`config.mk`:
```
export PLATFORM = asap7
export DESIGN_NAME = multicycle_ctrl
export DESIGN_NICKNAME = d
export VERILOG_FILES = /design/src/rtl/multicycle_ctrl.sv
export SDC_FILE = /design/constraint.sdc
export NUM_CORES = 1
export LEC_CHECK = 0
export BUFFER_PORTS_ARGS = -buffer_cell BUFx2_ASAP7_75t_R
export CORE_ASPECT_RATIO = 1.4
export CORE_UTILIZATION = 55
export CORNER = WC
export DETAILED_ROUTE_END_ITERATION = 12
export GPL_TIMING_DRIVEN = 0
export PLACE_DENSITY = 0.81
export REMOVE_ABC_BUFFERS = 1
export SETUP_SLACK_MARGIN = 30.0
export SYNTH_ARGS = -nofsm -noshare
export SYNTH_HDL_FRONTEND = slang
export SYNTH_SLANG_ARGS = --single-unit
```
`constraint.sdc`:
```
# times in ps, capacitances in fF
create_clock -name clk -period 1820 [get_ports clk]
set_clock_uncertainty 20 [all_clocks]
set_input_delay 182 -clock clk [delete_from_list [all_inputs] [get_ports clk]]
set_output_delay 182 -clock clk [all_outputs]
set_load 1 [all_outputs]
```
`src/rtl/multicycle_ctrl.sv`:
```
// multicycle_ctrl: multi-cycle RV32I control sequencer.
// Fetches into IR, classifies the opcode and walks each instruction through
// IDLE/FETCH/DECODE/EXEC/MEM/WB, driving immediate selects and datapath enables.
// Optional feature macro: MULTICYCLE_CTRL_PERF_EN adds oRetired / oStallCycles.
module multicycle_ctrl #(
    parameter int unsigned IMEM_TIMEOUT = 16,
    parameter int unsigned DMEM_TIMEOUT = 16
) (
    input  logic        clk,
    input  logic        rst,
    input  logic [32:1] iImemData,
    input  logic        iImemValid,
    output logic        oImemReq,
    input  logic        iDmemReady,
    output logic        oDmemReq,
    output logic        oDmemWe,
    input  logic        iBranchTaken,
    output logic [32:1] oInstr,
    output logic [2:0]  oInsTypeISB,
    output logic [1:0]  oInsTypeJU,
    output logic        oAluSrcImm,
    output logic        oPcWrite,
    output logic [1:0]  oPcSel,
    output logic        oRegWrite,
    output logic [1:0]  oResultSel,
    output logic        oTrap,
    output logic [2:0]  oState
`ifdef MULTICYCLE_CTRL_PERF_EN
    ,
    output logic [31:0] oRetired,
    output logic [31:0] oStallCycles
`endif
);

    typedef enum logic [2:0] {
        S_IDLE   = 3'd0,
        S_FETCH  = 3'd1,
        S_DECODE = 3'd2,
        S_EXEC   = 3'd3,
        S_MEM    = 3'd4,
        S_WB     = 3'd5,
        S_TRAP   = 3'd7
    } state_t;

    localparam logic [6:0] OP_R      = 7'b0110011;
    localparam logic [6:0] OP_IALU   = 7'b0010011;
    localparam logic [6:0] OP_LOAD   = 7'b0000011;
    localparam logic [6:0] OP_STORE  = 7'b0100011;
    localparam logic [6:0] OP_BRANCH = 7'b1100011;
    localparam logic [6:0] OP_JAL    = 7'b1101111;
    localparam logic [6:0] OP_JALR   = 7'b1100111;
    localparam logic [6:0] OP_LUI    = 7'b0110111;
    localparam logic [6:0] OP_AUIPC  = 7'b0010111;

    state_t      state;
    logic [32:1] ir;
    logic [31:0] wait_cnt;

    logic [6:0]  opcode;
    logic        is_r, is_ialu, is_load, is_store, is_branch;
    logic        is_jal, is_jalr, is_lui, is_auipc, legal;
    logic        fetch_wait, mem_wait, timeout_hit, active;

    assign opcode    = ir[7:1];
    assign is_r      = (opcode == OP_R);
    assign is_ialu   = (opcode == OP_IALU);
    assign is_load   = (opcode == OP_LOAD);
    assign is_store  = (opcode == OP_STORE);
    assign is_branch = (opcode == OP_BRANCH);
    assign is_jal    = (opcode == OP_JAL);
    assign is_jalr   = (opcode == OP_JALR);
    assign is_lui    = (opcode == OP_LUI);
    assign is_auipc  = (opcode == OP_AUIPC);
    assign legal     = is_r | is_ialu | is_load | is_store | is_branch |
                       is_jal | is_jalr | is_lui | is_auipc;

    // A wait cycle is a FETCH/MEM cycle without its handshake; the handshake
    // always takes priority over an expiring limit. A limit of 0 never expires.
    assign fetch_wait  = (state == S_FETCH) && !iImemValid;
    assign mem_wait    = (state == S_MEM) && !iDmemReady;
    assign timeout_hit = (fetch_wait && (IMEM_TIMEOUT != 32'd0) &&
                          (wait_cnt + 32'd1 == IMEM_TIMEOUT)) ||
                         (mem_wait && (DMEM_TIMEOUT != 32'd0) &&
                          (wait_cnt + 32'd1 == DMEM_TIMEOUT));

    assign active = (state == S_DECODE) || (state == S_EXEC) ||
                    (state == S_MEM) || (state == S_WB);

    assign oInstr = ir;
    assign oState = state;

    // Sequencer: state, instruction register and the shared wait counter.
    // The counter returns to zero on every cycle that is not a stalled wait,
    // so it restarts from zero on each FETCH/MEM entry.
    always_ff @(posedge clk or posedge rst) begin
        if (rst) begin
            state    <= S_IDLE;
            ir       <= '0;
            wait_cnt <= '0;
        end else begin
            wait_cnt <= '0;
            case (state)
                S_IDLE:   state <= S_FETCH;
                S_FETCH: begin
                    if (iImemValid) begin
                        ir    <= iImemData;
                        state <= S_DECODE;
                    end else if (timeout_hit) begin
                        state <= S_TRAP;
                    end else begin
                        wait_cnt <= wait_cnt + 32'd1;
                    end
                end
                S_DECODE: state <= legal ? S_EXEC : S_TRAP;
                S_EXEC: begin
                    if (is_branch)                state <= S_FETCH;
                    else if (is_load || is_store) state <= S_MEM;
                    else                          state <= S_WB;
                end
                S_MEM: begin
                    if (iDmemReady) begin
                        state <= is_store ? S_FETCH : S_WB;
                    end else if (timeout_hit) begin
                        state <= S_TRAP;
                    end else begin
                        wait_cnt <= wait_cnt + 32'd1;
                    end
                end
                S_WB:     state <= S_FETCH;
                S_TRAP:   state <= S_TRAP;
                default:  state <= S_TRAP;
            endcase
        end
    end

    // Output decode from state and IR; the BRANCH and STORE PC strobes also
    // look at the ALU compare and memory ready of the current cycle.
    always_comb begin
        oImemReq    = 1'b0;
        oDmemReq    = 1'b0;
        oDmemWe     = 1'b0;
        oInsTypeISB = 3'b000;
        oInsTypeJU  = 2'b00;
        oAluSrcImm  = 1'b0;
        oPcWrite    = 1'b0;
        oPcSel      = 2'b00;
        oRegWrite   = 1'b0;
        oResultSel  = 2'b00;
        oTrap       = 1'b0;
        if (active) begin
            if (is_ialu || is_load || is_jalr) oInsTypeISB = 3'b001;
            else if (is_store)                 oInsTypeISB = 3'b010;
            else if (is_branch)                oInsTypeISB = 3'b100;
            if (is_jal)                        oInsTypeJU  = 2'b01;
            else if (is_lui || is_auipc)       oInsTypeJU  = 2'b10;
        end
        case (state)
            S_FETCH: oImemReq = 1'b1;
            S_EXEC: begin
                oAluSrcImm = !(is_r || is_branch);
                if (is_branch) begin
                    oPcWrite = 1'b1;
                    oPcSel   = iBranchTaken ? 2'b01 : 2'b00;
                end
            end
            S_MEM: begin
                oDmemReq   = 1'b1;
                oDmemWe    = is_store;
                oAluSrcImm = 1'b1;
                oPcWrite   = is_store && iDmemReady;
            end
            S_WB: begin
                oRegWrite = 1'b1;
                oPcWrite  = 1'b1;
                if (is_jal)       oPcSel = 2'b01;
                else if (is_jalr) oPcSel = 2'b10;
                if (is_load)                oResultSel = 2'b01;
                else if (is_jal || is_jalr) oResultSel = 2'b10;
                else if (is_lui)            oResultSel = 2'b11;
            end
            S_TRAP:  oTrap = 1'b1;
            default: ;
        endcase
    end

`ifdef MULTICYCLE_CTRL_PERF_EN
    // Performance counters: retired instructions and handshake stall cycles
    always_ff @(posedge clk or posedge rst) begin
        if (rst) begin
            oRetired     <= '0;
            oStallCycles <= '0;
        end else begin
            if (oPcWrite)               oRetired     <= oRetired + 32'd1;
            if (fetch_wait || mem_wait) oStallCycles <= oStallCycles + 32'd1;
        end
    end
`endif

endmodule
```
==> metrics, run 1 <==
outcome finished clean; Placer Congestion 0.590; FF-to-FF End oState[0]; Post-layout nets 553; Top FF cell, synth DFFASRHQNx1; NetSw 0.0000141 W; vias in the first global route 3824; setup_tns 0 ps; Yosys cell types 31; leakage 802 nW; yosys warns 1; Die ar. 140 µm²; Hold Buf Count CTS 0; share of layout cells above drive strength 1 38.5%; async set-reset flop share out of synthesis 100%; Multi-input gate area 23.7 µm²; most common cell in the netlist DFFASRHQNx1; TritonCTS Sinks 67; Power Internal 0.0000341 W; RR Startpoint wait_cnt[0]; Max Clk Rate 1460 MHz; Fillers 514; part of the cycle the worst path needs 37.8%; worst path required time 1862 ps; clock root cell BUFx4; Net Sw Frac 28.7%; Clock Path Buffers 2; Initial Utilization 56.7%; max_cap viols 0; Yosys top cell area share 47.8%; actual slew at the worst max-slew pin 196 ps; Comb power frac 7.7%; Antenna Cells 0; CP max FO 8; pre-CTS setup slack 1101 ps; clock slew at reported path FFs 35 ps; drt pass-1 iters 4; PD cells 739 nW/µm²; Post-DRT Antenna Nets 0; die height 13.6 µm; Initial DRC Count 51; core area 93.7 µm²; Setup violations, final 0; Avg Inst Size Synth 0.144 µm²; sequential area share after synthesis 47.8%; depth of the most critical reg-to-reg path 8; Seq cells post-synth 67; Layout area overhead 24.6%; die width 10.3 µm; later-pin clock latency in the skew report 92 ps; number of CTS-inserted buffers 9; Worst slew margin 38.8%; FF/Latch Area 25.4 µm²; post-cts sizing count 0; Critical Path AT 729 ps; pin count of the biggest net entering global routing 36; HPWL after DPL 800 µm; final-report max-slew violation count 0; Synth area leader DFFASRHQNx1; WL final 1040 µm; Commonest cells post-synth 67 x DFFASRHQNx1, 48 x INVx1, 38 x OA21x2; total global-route track usage 9.39%; vias per std cell 6.54; I/O Buffers 87; # DRC 0; CTS tree done; grt total ovfl 0; post-synthesis cell count 369; final setup margin 1133 ps; Ports 88; clock share of power 53.8%; via count 3953; Flop pwr share 38.5%; worst hold path class in -> async; CP Capture Type register; Worst R2R Setup Slack 1133 ps; setup bufs post-CTS 0; ranking of synthesized cells by area DFFASRHQNx1 48%, OA21x2 7.3%, AO21x1 5.8%; Crit Path Class reg -> reg; peak supply drop 299 µV; row count 42; final hold vios 0; drt wl/cell 1.72 µm; CP startpoint kind register; Min Clock Period, post-route 687 ps; first-pass GRT wire length 1720 µm; RSZ-0062 raised after global routing no; synthesized area 53.1 µm²; # H-tree levels 3
## critical path, stage by stage (launching register included)
cell	delay, ps
DFFASRHQNx1	121
OR4x1	99
OR3x2	85
OR4x1	72
XOR2x2	47
OR4x1	61
OR5x1	78
NOR3x2	35
AO21x2	39
## metrics by stage
step           hold slack, ps  total power [W]  instances  util (%)  instance area [µm²]
2_1_floorplan            72.6        0.0000212        411         -                 54.1
4_1_cts                  75.2        0.0000490        604      70.6                 66.2
5_1_grt                  68.5        0.0000505        604      70.6                 66.2
6_report                 76.2        0.0000489        604      70.6                 66.2
3_3_place_gp             77.8        0.0000227        582      67.1                 62.9
3_5_place_dp             77.0        0.0000231        589      68.6                 64.3
## cells by family (layout without fill, tap and decap cells)
logic type	count (synthesis)	in the layout	share of synthesized area (%)
and+or+nand+nor	116	116	21.1
xor gates and xnor gates	18	18	5.44
other	1	67	0.0824
AOI/OAI and AO/OA	95	95	18.1
DFF	67	67	47.8
buffers and inverters	72	157	7.52
## layout make-up
cell class	instances	area share, %
clock buffers	13	2.58
clock inverters	2	0.264
inverters	48	3.22
multi-input cells	229	35.8
flip-flops and latches	67	38.4
well taps	84	3.70
tie cells	67	4.43
repair buffers	94	11.7
## worst max path at each step
stage           startpoint   endpoint  slack [ps]  cells after the start
2_1_floorplan  wait_cnt[0]  oState[0]        1182                      8
3_3_place_gp     oState[0]  oState[1]        1090                      5
3_5_place_dp    iImemValid  oState[0]        1101                      9
4_1_cts        wait_cnt[0]  oState[0]        1134                      8
5_1_grt        wait_cnt[0]  oState[0]        1118                      8
6_report       wait_cnt[0]  oState[0]        1133                      8
## metal layers
layer / wire (µm) / share of wire (%) / global-route usage [%]
M7: 0 / 0 / 0
M6: 0 / 0 / 0
M5: 48 / 4.6 / 3.77
M4: 123 / 12 / 4.86
M3: 544 / 52 / 20.0
M2: 322 / 31 / 17.4
## power groups by stage
stage	Combinational (W)	Clock, W	Sequential [W]
3_5_place_dp	0.00000373	0	0.0000194
5_1_grt	0.00000398	0.0000277	0.0000188
6_report	0.00000377	0.0000263	0.0000188
4_1_cts	0.00000373	0.0000264	0.0000188
3_3_place_gp	0.00000329	0	0.0000194
2_1_floorplan	0.00000175	0	0.0000194
## cells in the final DEF, fill, tap and decap left out, drive strengths merged, types with 11 or more instances in the layout
cell       netlist  routed
BUF             24     107
DFFASRHQN       67      67
TIEHI            1      67
INV             48      50
OA21            38      38
AO21            36      36
OR3             24      24
AND2            22      22
AND3            15      15
NOR2            15      15
OR4             15      15
OAI21           11      11
## state kept, by name (all words and copies together) (netlist names)
signal / count
oState: 3
oInstr: 32
wait_cnt: 32
No activity file was read; power rests on OpenSTA's default activity.
==> run 2: changes to the inputs <==
==> constraint.sdc (replaced) <==
# times in ps, capacitances in fF
create_clock -name clk -period 680 [get_ports clk]
set_clock_uncertainty 20 [all_clocks]
set_input_delay 68 -clock clk [delete_from_list [all_inputs] [get_ports clk]]
set_output_delay 68 -clock clk [all_outputs]
set_load 1 [all_outputs]
==> run 2 against run 1 <==
Sequential cell count unchanged. Non-clock buffer count up 58. Critical path type unchanged. Cell area up 6.4%. Via count up 6.6%. Die area unchanged. Critical path depth unchanged. Routed wire length up 9.6%. Clock-buffer cell count unchanged. Setup slack worse by 1100 ps. Highest routed layer unchanged. Cell count up 9.6%.
==> metrics, run 2 (synthesis gave the netlist of run 1 again) <==
outcome finished clean; vias per std cell 6.36 (-2.8%); Min Clock Period, post-route 638 ps (-49.5 ps); most frequent cells in the layout 145 x BUFx2, 67 x DFFASRHQNx1, 67 x TIEHIx1; Die ar. 140 µm² (unchanged); max_cap viols 0 (unchanged); grt total ovfl 0 (unchanged); peak supply drop 925 µV (+210%); FF-to-FF End oState[0]; hold_sp iImemData[17]; final hold vios 0 (unchanged); core area 93.7 µm² (unchanged); later-pin clock latency in the skew report 91 ps (about the same); CP Capture Type register; M2 Usage GRT 18.1% (+0.66 points); part of the cycle the worst path needs 93.8% (+56 points); drt wl/cell 1.72 µm (about the same); CP startpoint kind register; # DRC 0 (unchanged); CP bufs+invs 0 (unchanged); CP max FO 6 (-2); clock slew at reported path FFs 34 ps (about the same); Worst Hold Endpoint oInstr[17]; GRT M3 Usage 22.9% (+2.9 points); Flop pwr share 37.9% (-0.6 points); clock root cell BUFx4; actual slew at the worst max-slew pin 197 ps (+1.02 ps); Most Used Layer, Global Route M3; worst hold path class in -> reg; Net Sw Frac 29.1% (+0.37 points); HPWL after DPL 800 µm (unchanged); most common cell after layout, fill and taps aside BUFx2; Max Clk Rate 1570 MHz (+7.8%); first-pass GRT wire length 1860 µm (+8.3%); Initial DRC Count 68 (+33%); number of CTS-inserted buffers 9 (unchanged); Power Internal 0.0000931 W (+170%); Initial Utilization 56.7% (unchanged); slowest CP cell DFFASRHQNx1; M2 Wirelength 332 µm (+3.1%); Detail Route M3 WL 608 µm (+12%); final-report max-slew violation count 0 (unchanged); Clock Path Buffers 2 (unchanged); TritonCTS Sinks 67 (unchanged); die width 10.3 µm (unchanged); RR Startpoint wait_cnt[0]; worst path required time 722 ps (-1139 ps); Worst R2R Setup Slack 42 ps (-1091 ps); CP dominant cell by count OR4x1; total global-route track usage 10.2% (+0.78 points); clock share of power 53.2% (-0.6 points); Layout area overhead 32.6%; final instance area 70.4 µm² (+6.4%); share of layout cells above drive strength 1 45.0% (+6.5 points); crit-path cells OR4x2, OR3x2, OR4x1, XOR2x2, OR4x1, OR5x1, NOR3x2, AO21x2; vias in the first global route 4070 (+6.4%); pre-CTS setup slack 0.727 ps (-1100 ps); RSZ-0062 raised after global routing no; Critical Path AT 680 ps (-49 ps); NetSw 0.0000386 W (+170%); M4 WL 151 µm (+23%); row count 42 (unchanged); critical path startpoint wait_cnt[0]; placed instance area 64.3 µm² (unchanged); Setup violations, final 0 (unchanged); Fillers 430 (-16%); Crit Path Class reg -> reg; dominant delay contributor by cell family on the critical path simple AND/OR/NAND/NOR gates; Post-layout nets 611 (+10%); pin count of the biggest net entering global routing 36 (unchanged); final setup margin 42.2 ps (-1091 ps); depth of the most critical reg-to-reg path 8 (unchanged); Placer Congestion 0.590 (unchanged); Ports 88 (unchanged); # H-tree levels 3 (unchanged); CTS tree done; Comb power frac 8.9% (+1.2 points); M4 usage 5.31% (+0.45 points); Worst slew margin 38.5% (-0.32 points); WL final 1140 µm (+9.6%); Antenna Cells 0 (unchanged); die height 13.6 µm (unchanged); fin util 75.2% (+4.5 points); leakage 873 nW (+8.9%); Post-DRT Antenna Nets 0 (unchanged); setup_tns 0 ps (unchanged); I/O Buffers 87 (unchanged); hold depth 3; PD cells 1880 nW/µm² (+150%); Critical Path Max Stage Delay 100 ps (-21 ps); via count 4212 (+6.6%); drt pass-1 iters 4 (unchanged)
## run 2: worst max path at each step
stage          slack, ps  cells past startpoint         to
2_1_floorplan         42                      8  oState[0]
3_3_place_gp         -50                      5  oState[1]
3_5_place_dp         0.7                      8  oState[0]
4_1_cts               31                      8  oState[0]
5_1_grt               33                      8  oState[0]
6_report              42                      8  oState[0]
## run 2: through the flow
step,std cells,power (W),hold slack [ps]
floorplan,411,0.0000557,62.8
global placement,582,0.0000596,77.8
detailed placement,589,0.0000607,62.9
CTS,647,0.000132,11.0
global route,662,0.000137,5.95
finish,662,0.000133,12.7
## run 2: worst min-delay path, delay by kind of cell
| family | cells | cell delay (ps) |
|---|---|---|
| buffers and inverters | 2 | 49 |
| AOI/OAI and AO/OA | 1 | 34 |
## run 2: per-layer routing
layer,share of wire (%),up-vias
M1,-,1588
M2,29,2231
M3,53,340
M4,13,53
M5,4.0,0
M6,0,0
M7,0,-
## run 2: timing repair
action | CTS | global route
cloned | 0 | 0
endpoints found under the setup margin | 4 | 3
hold buffers | 34 | 0
setup buffers | 9 | 15
pin swaps | 1 | 2
hold endpoints to repair | 39 | 0
resized for setup | 1 | 1
## run 2: power by group through the flow
| stage | clock network (W) | logic, W | registers, W |
|---|---|---|---|
| floorplan | 0 | 0.00000391 | 0.0000518 |
| global placement | 0 | 0.00000781 | 0.0000518 |
| detailed placement | 0 | 0.00000890 | 0.0000518 |
| CTS | 0.0000706 | 0.0000115 | 0.0000502 |
| global route | 0.0000742 | 0.0000124 | 0.0000502 |
| finish | 0.0000705 | 0.0000117 | 0.0000502 |
## run 2: layout make-up
cell class              instances  area (µm²)  share of cell area, %
well taps                      84        2.45                   3.48
repair buffers                152        11.9                   17.0
flip-flops and latches         67        25.4                   36.1
tie cells                      67        2.93                   4.16
inverters                      48        2.13                   3.02
multi-input cells             229        23.7                   33.6
clock buffers                  13        1.71                   2.42
clock inverters                 2       0.175                  0.248
==> run 3: changes to the inputs <==
--- a/config.mk
+++ b/config.mk
@@ -7,12 +7,11 @@
 export LEC_CHECK = 0
 export BUFFER_PORTS_ARGS = -buffer_cell BUFx2_ASAP7_75t_R
 export CORE_ASPECT_RATIO = 1.4
-export CORE_UTILIZATION = 55
+export CORE_UTILIZATION = 56
 export CORNER = WC
 export DETAILED_ROUTE_END_ITERATION = 12
 export GPL_TIMING_DRIVEN = 0
-export PLACE_DENSITY = 0.81
-export REMOVE_ABC_BUFFERS = 1
+export PLACE_DENSITY = 0.82
 export SETUP_SLACK_MARGIN = 30.0
 export SYNTH_ARGS = -nofsm -noshare
 export SYNTH_HDL_FRONTEND = slang
==> run 3 against run 2 <==
Sequential power is essentially flat. Utilization grew 1.9 points. Power grew 5.6%. Global-route usage grew 0.53 points. Setup slack gained 0.31 ps. Clock-buffer cell count grew 2. Die area shrank 1.5%. Register-to-register slack is essentially flat. Non-clock buffer count grew 12.
==> metrics, run 3 (synthesis gave the netlist of run 1 again) <==
Placer Congestion 0.572 (-3.0%); WL final 1140 µm (-0.26%); pin count of the biggest net entering global routing 30 (-17%); Layout area overhead 34.2%; Antenna Cells 0 (unchanged); share of layout cells above drive strength 1 45.9% (+0.87 points); Comb power frac 8.5% (-0.4 points); part of the cycle the worst path needs 93.7% (about the same); HPWL after DPL 834 µm (+4.2%); Worst slew margin 71.0% (+33 points); most frequent cells in the layout 160 x BUFx2, 67 x DFFASRHQNx1, 67 x TIEHIx1; drt wl/cell 1.68 µm (-2.2%); Max Clk Rate 1570 MHz (about the same); final-report max-slew violation count 0 (unchanged); Flop pwr share 35.9% (-2.0 points); die width 10.2 µm (-0.73%); row count 42 (unchanged); Initial DRC Count 62 (-8.8%); Die ar. 138 µm² (-1.5%); Critical Path AT 675 ps (-6 ps); peak supply drop 1180 µV (+27%); CP startpoint kind register; clock share of power 55.6% (+2.4 points); Post-DRT Antenna Nets 0 (unchanged); Crit Path Class reg -> reg; depth of the most critical reg-to-reg path 11 (+3); setup_tns 0 ps (unchanged); Post-layout nets 623 (+2.0%); Setup violations, final 0 (unchanged); core area 92.5 µm² (-1.3%); hold depth 3 (unchanged); I/O Buffers 86 (-1.1%); Worst Hold Endpoint oInstr[2]; FF-to-FF End wait_cnt[4]; CTS tree done; Clock Path Buffers 2 (unchanged); NetSw 0.0000379 W (-1.8%); first-pass GRT wire length 1880 µm (+1.3%); PD cells 1960 nW/µm² (+4.3%); outcome finished clean; worst path required time 717 ps (-5 ps); Ports 88 (unchanged); M4 WL 126 µm (-17%); vias per std cell 6.25 (-1.8%); vias in the first global route 4230 (+3.9%); Detail Route M3 WL 621 µm (+2.1%); number of CTS-inserted buffers 9 (unchanged); clock slew at reported path FFs 32 ps (about the same); most common cell after layout, fill and taps aside BUFx2; die height 13.5 µm (-0.77%); via count 4216 (+0.095%); Min Clock Period, post-route 637 ps (-0.310 ps); post-cts sizing count 0 (-1); actual slew at the worst max-slew pin 92.7 ps (-104 ps); leakage 886 nW (+1.4%); Worst R2R Setup Slack 43 ps (about the same); later-pin clock latency in the skew report 90 ps (about the same); CP Capture Type register; RSZ-0062 raised after global routing no; # H-tree levels 3 (unchanged); final hold vios 0 (unchanged); Net Sw Frac 27.1% (-2.0 points); # DRC 0 (unchanged); max_cap viols 0 (unchanged); TritonCTS Sinks 67 (unchanged); total global-route track usage 10.7% (+0.53 points); clock root cell BUFx4; Initial Utilization 57.4% (+0.75 points); worst hold path class in -> reg; grt total ovfl 0 (unchanged); total power 0.000140 W (+5.6%); drt pass-1 iters 4 (unchanged); hold_sp iImemData[2]; M2 Wirelength 338 µm (+1.8%); CP max FO 10 (+4); Power Internal 0.000101 W (+8.7%); RR Startpoint wait_cnt[0]
-- run 3: changes by cell type in the layout (fill, tap and decap cells not counted), sizes merged --
cell,before,now
INV,50,49
BUF,165,179
-- run 3: per-stage QoR --
stage / worst slack, ps / hold WS, ps / area [µm²] / util, % / cells
floorplan: 45.1 / 62.8 / 56.0 / - / 435
global placement: 11.6 / 77.1 / 64.7 / 70.0 / 605
detailed placement: 8.60 / 77.1 / 65.3 / 70.6 / 607
CTS: 32.3 / 10.9 / 70.7 / 76.5 / 667
global route: 29.7 / 7.57 / 71.3 / 77.1 / 675
finish: 42.5 / 13.9 / 71.3 / 77.1 / 675
-- run 3: how the worst max path moves through the flow --
stage	startpoint	endpoint	slack, ps	cells past startpoint
after global placement	wait_cnt[0]	oState[0]	12	9
after global routing	wait_cnt[3]	oState[1]	30	9
final	wait_cnt[0]	wait_cnt[4]	43	11
after detailed placement	wait_cnt[0]	oState[0]	9	9
after floorplan	wait_cnt[0]	oState[0]	45	9
after CTS	wait_cnt[3]	oState[1]	32	9
-- run 3: routing by layer --
layer / part of all wire [%] / track usage (%) / vias to the layer above
M1: - / - / 1613
M5: 4.3 / 3.86 / 0
M2: 30 / 19.5 / 2275
M3: 55 / 23.6 / 273
M4: 11 / 5.22 / 55
M6: 0 / 0 / 0
M7: 0 / 0 / -
-- run 3: area by class of cell --
class | instances | area [µm²]
Sequential cell | 67 | 25.4
Multi-Input combinational cell | 229 | 23.7
Fill cell | 429 | 21.2
Timing Repair Buffer | 140 | 10.6
Tie cell | 67 | 2.93
Tap cell | 84 | 2.45
Inverter | 48 | 2.13
Clock buffer | 15 | 2.08
Buffer | 24 | 1.90
Clock inverter | 1 | 0.0875
-- run 3: timing repair --
action	4_1_cts	5_1_grt
setup endpoints to repair	3	4
setup buffers	10	8
pin swaps	4	8
endpoints found under the hold margin	47	0
hold buffers	34	0
-- run 3: critical path, stage by stage (launching register included) --
cell	delay [ps]
DFFASRHQNx1	100
OR4x1	63
BUFx6f	34
OR2x2	38
BUFx6f	33
OR3x1	65
OR4x1	67
XOR2x2	55
OR4x1	35
NOR3x2	34
BUFx2	38
NOR3x1	19
-- run 3: power groups by stage --
stage	clock network, W	logic [W]	registers (W)
2_1_floorplan	0	0.00000477	0.0000518
3_3_place_gp	0	0.00000803	0.0000518
3_5_place_dp	0	0.00000908	0.0000518
4_1_cts	0.0000781	0.0000117	0.0000503
5_1_grt	0.0000811	0.0000127	0.0000502
6_report	0.0000777	0.0000119	0.0000502
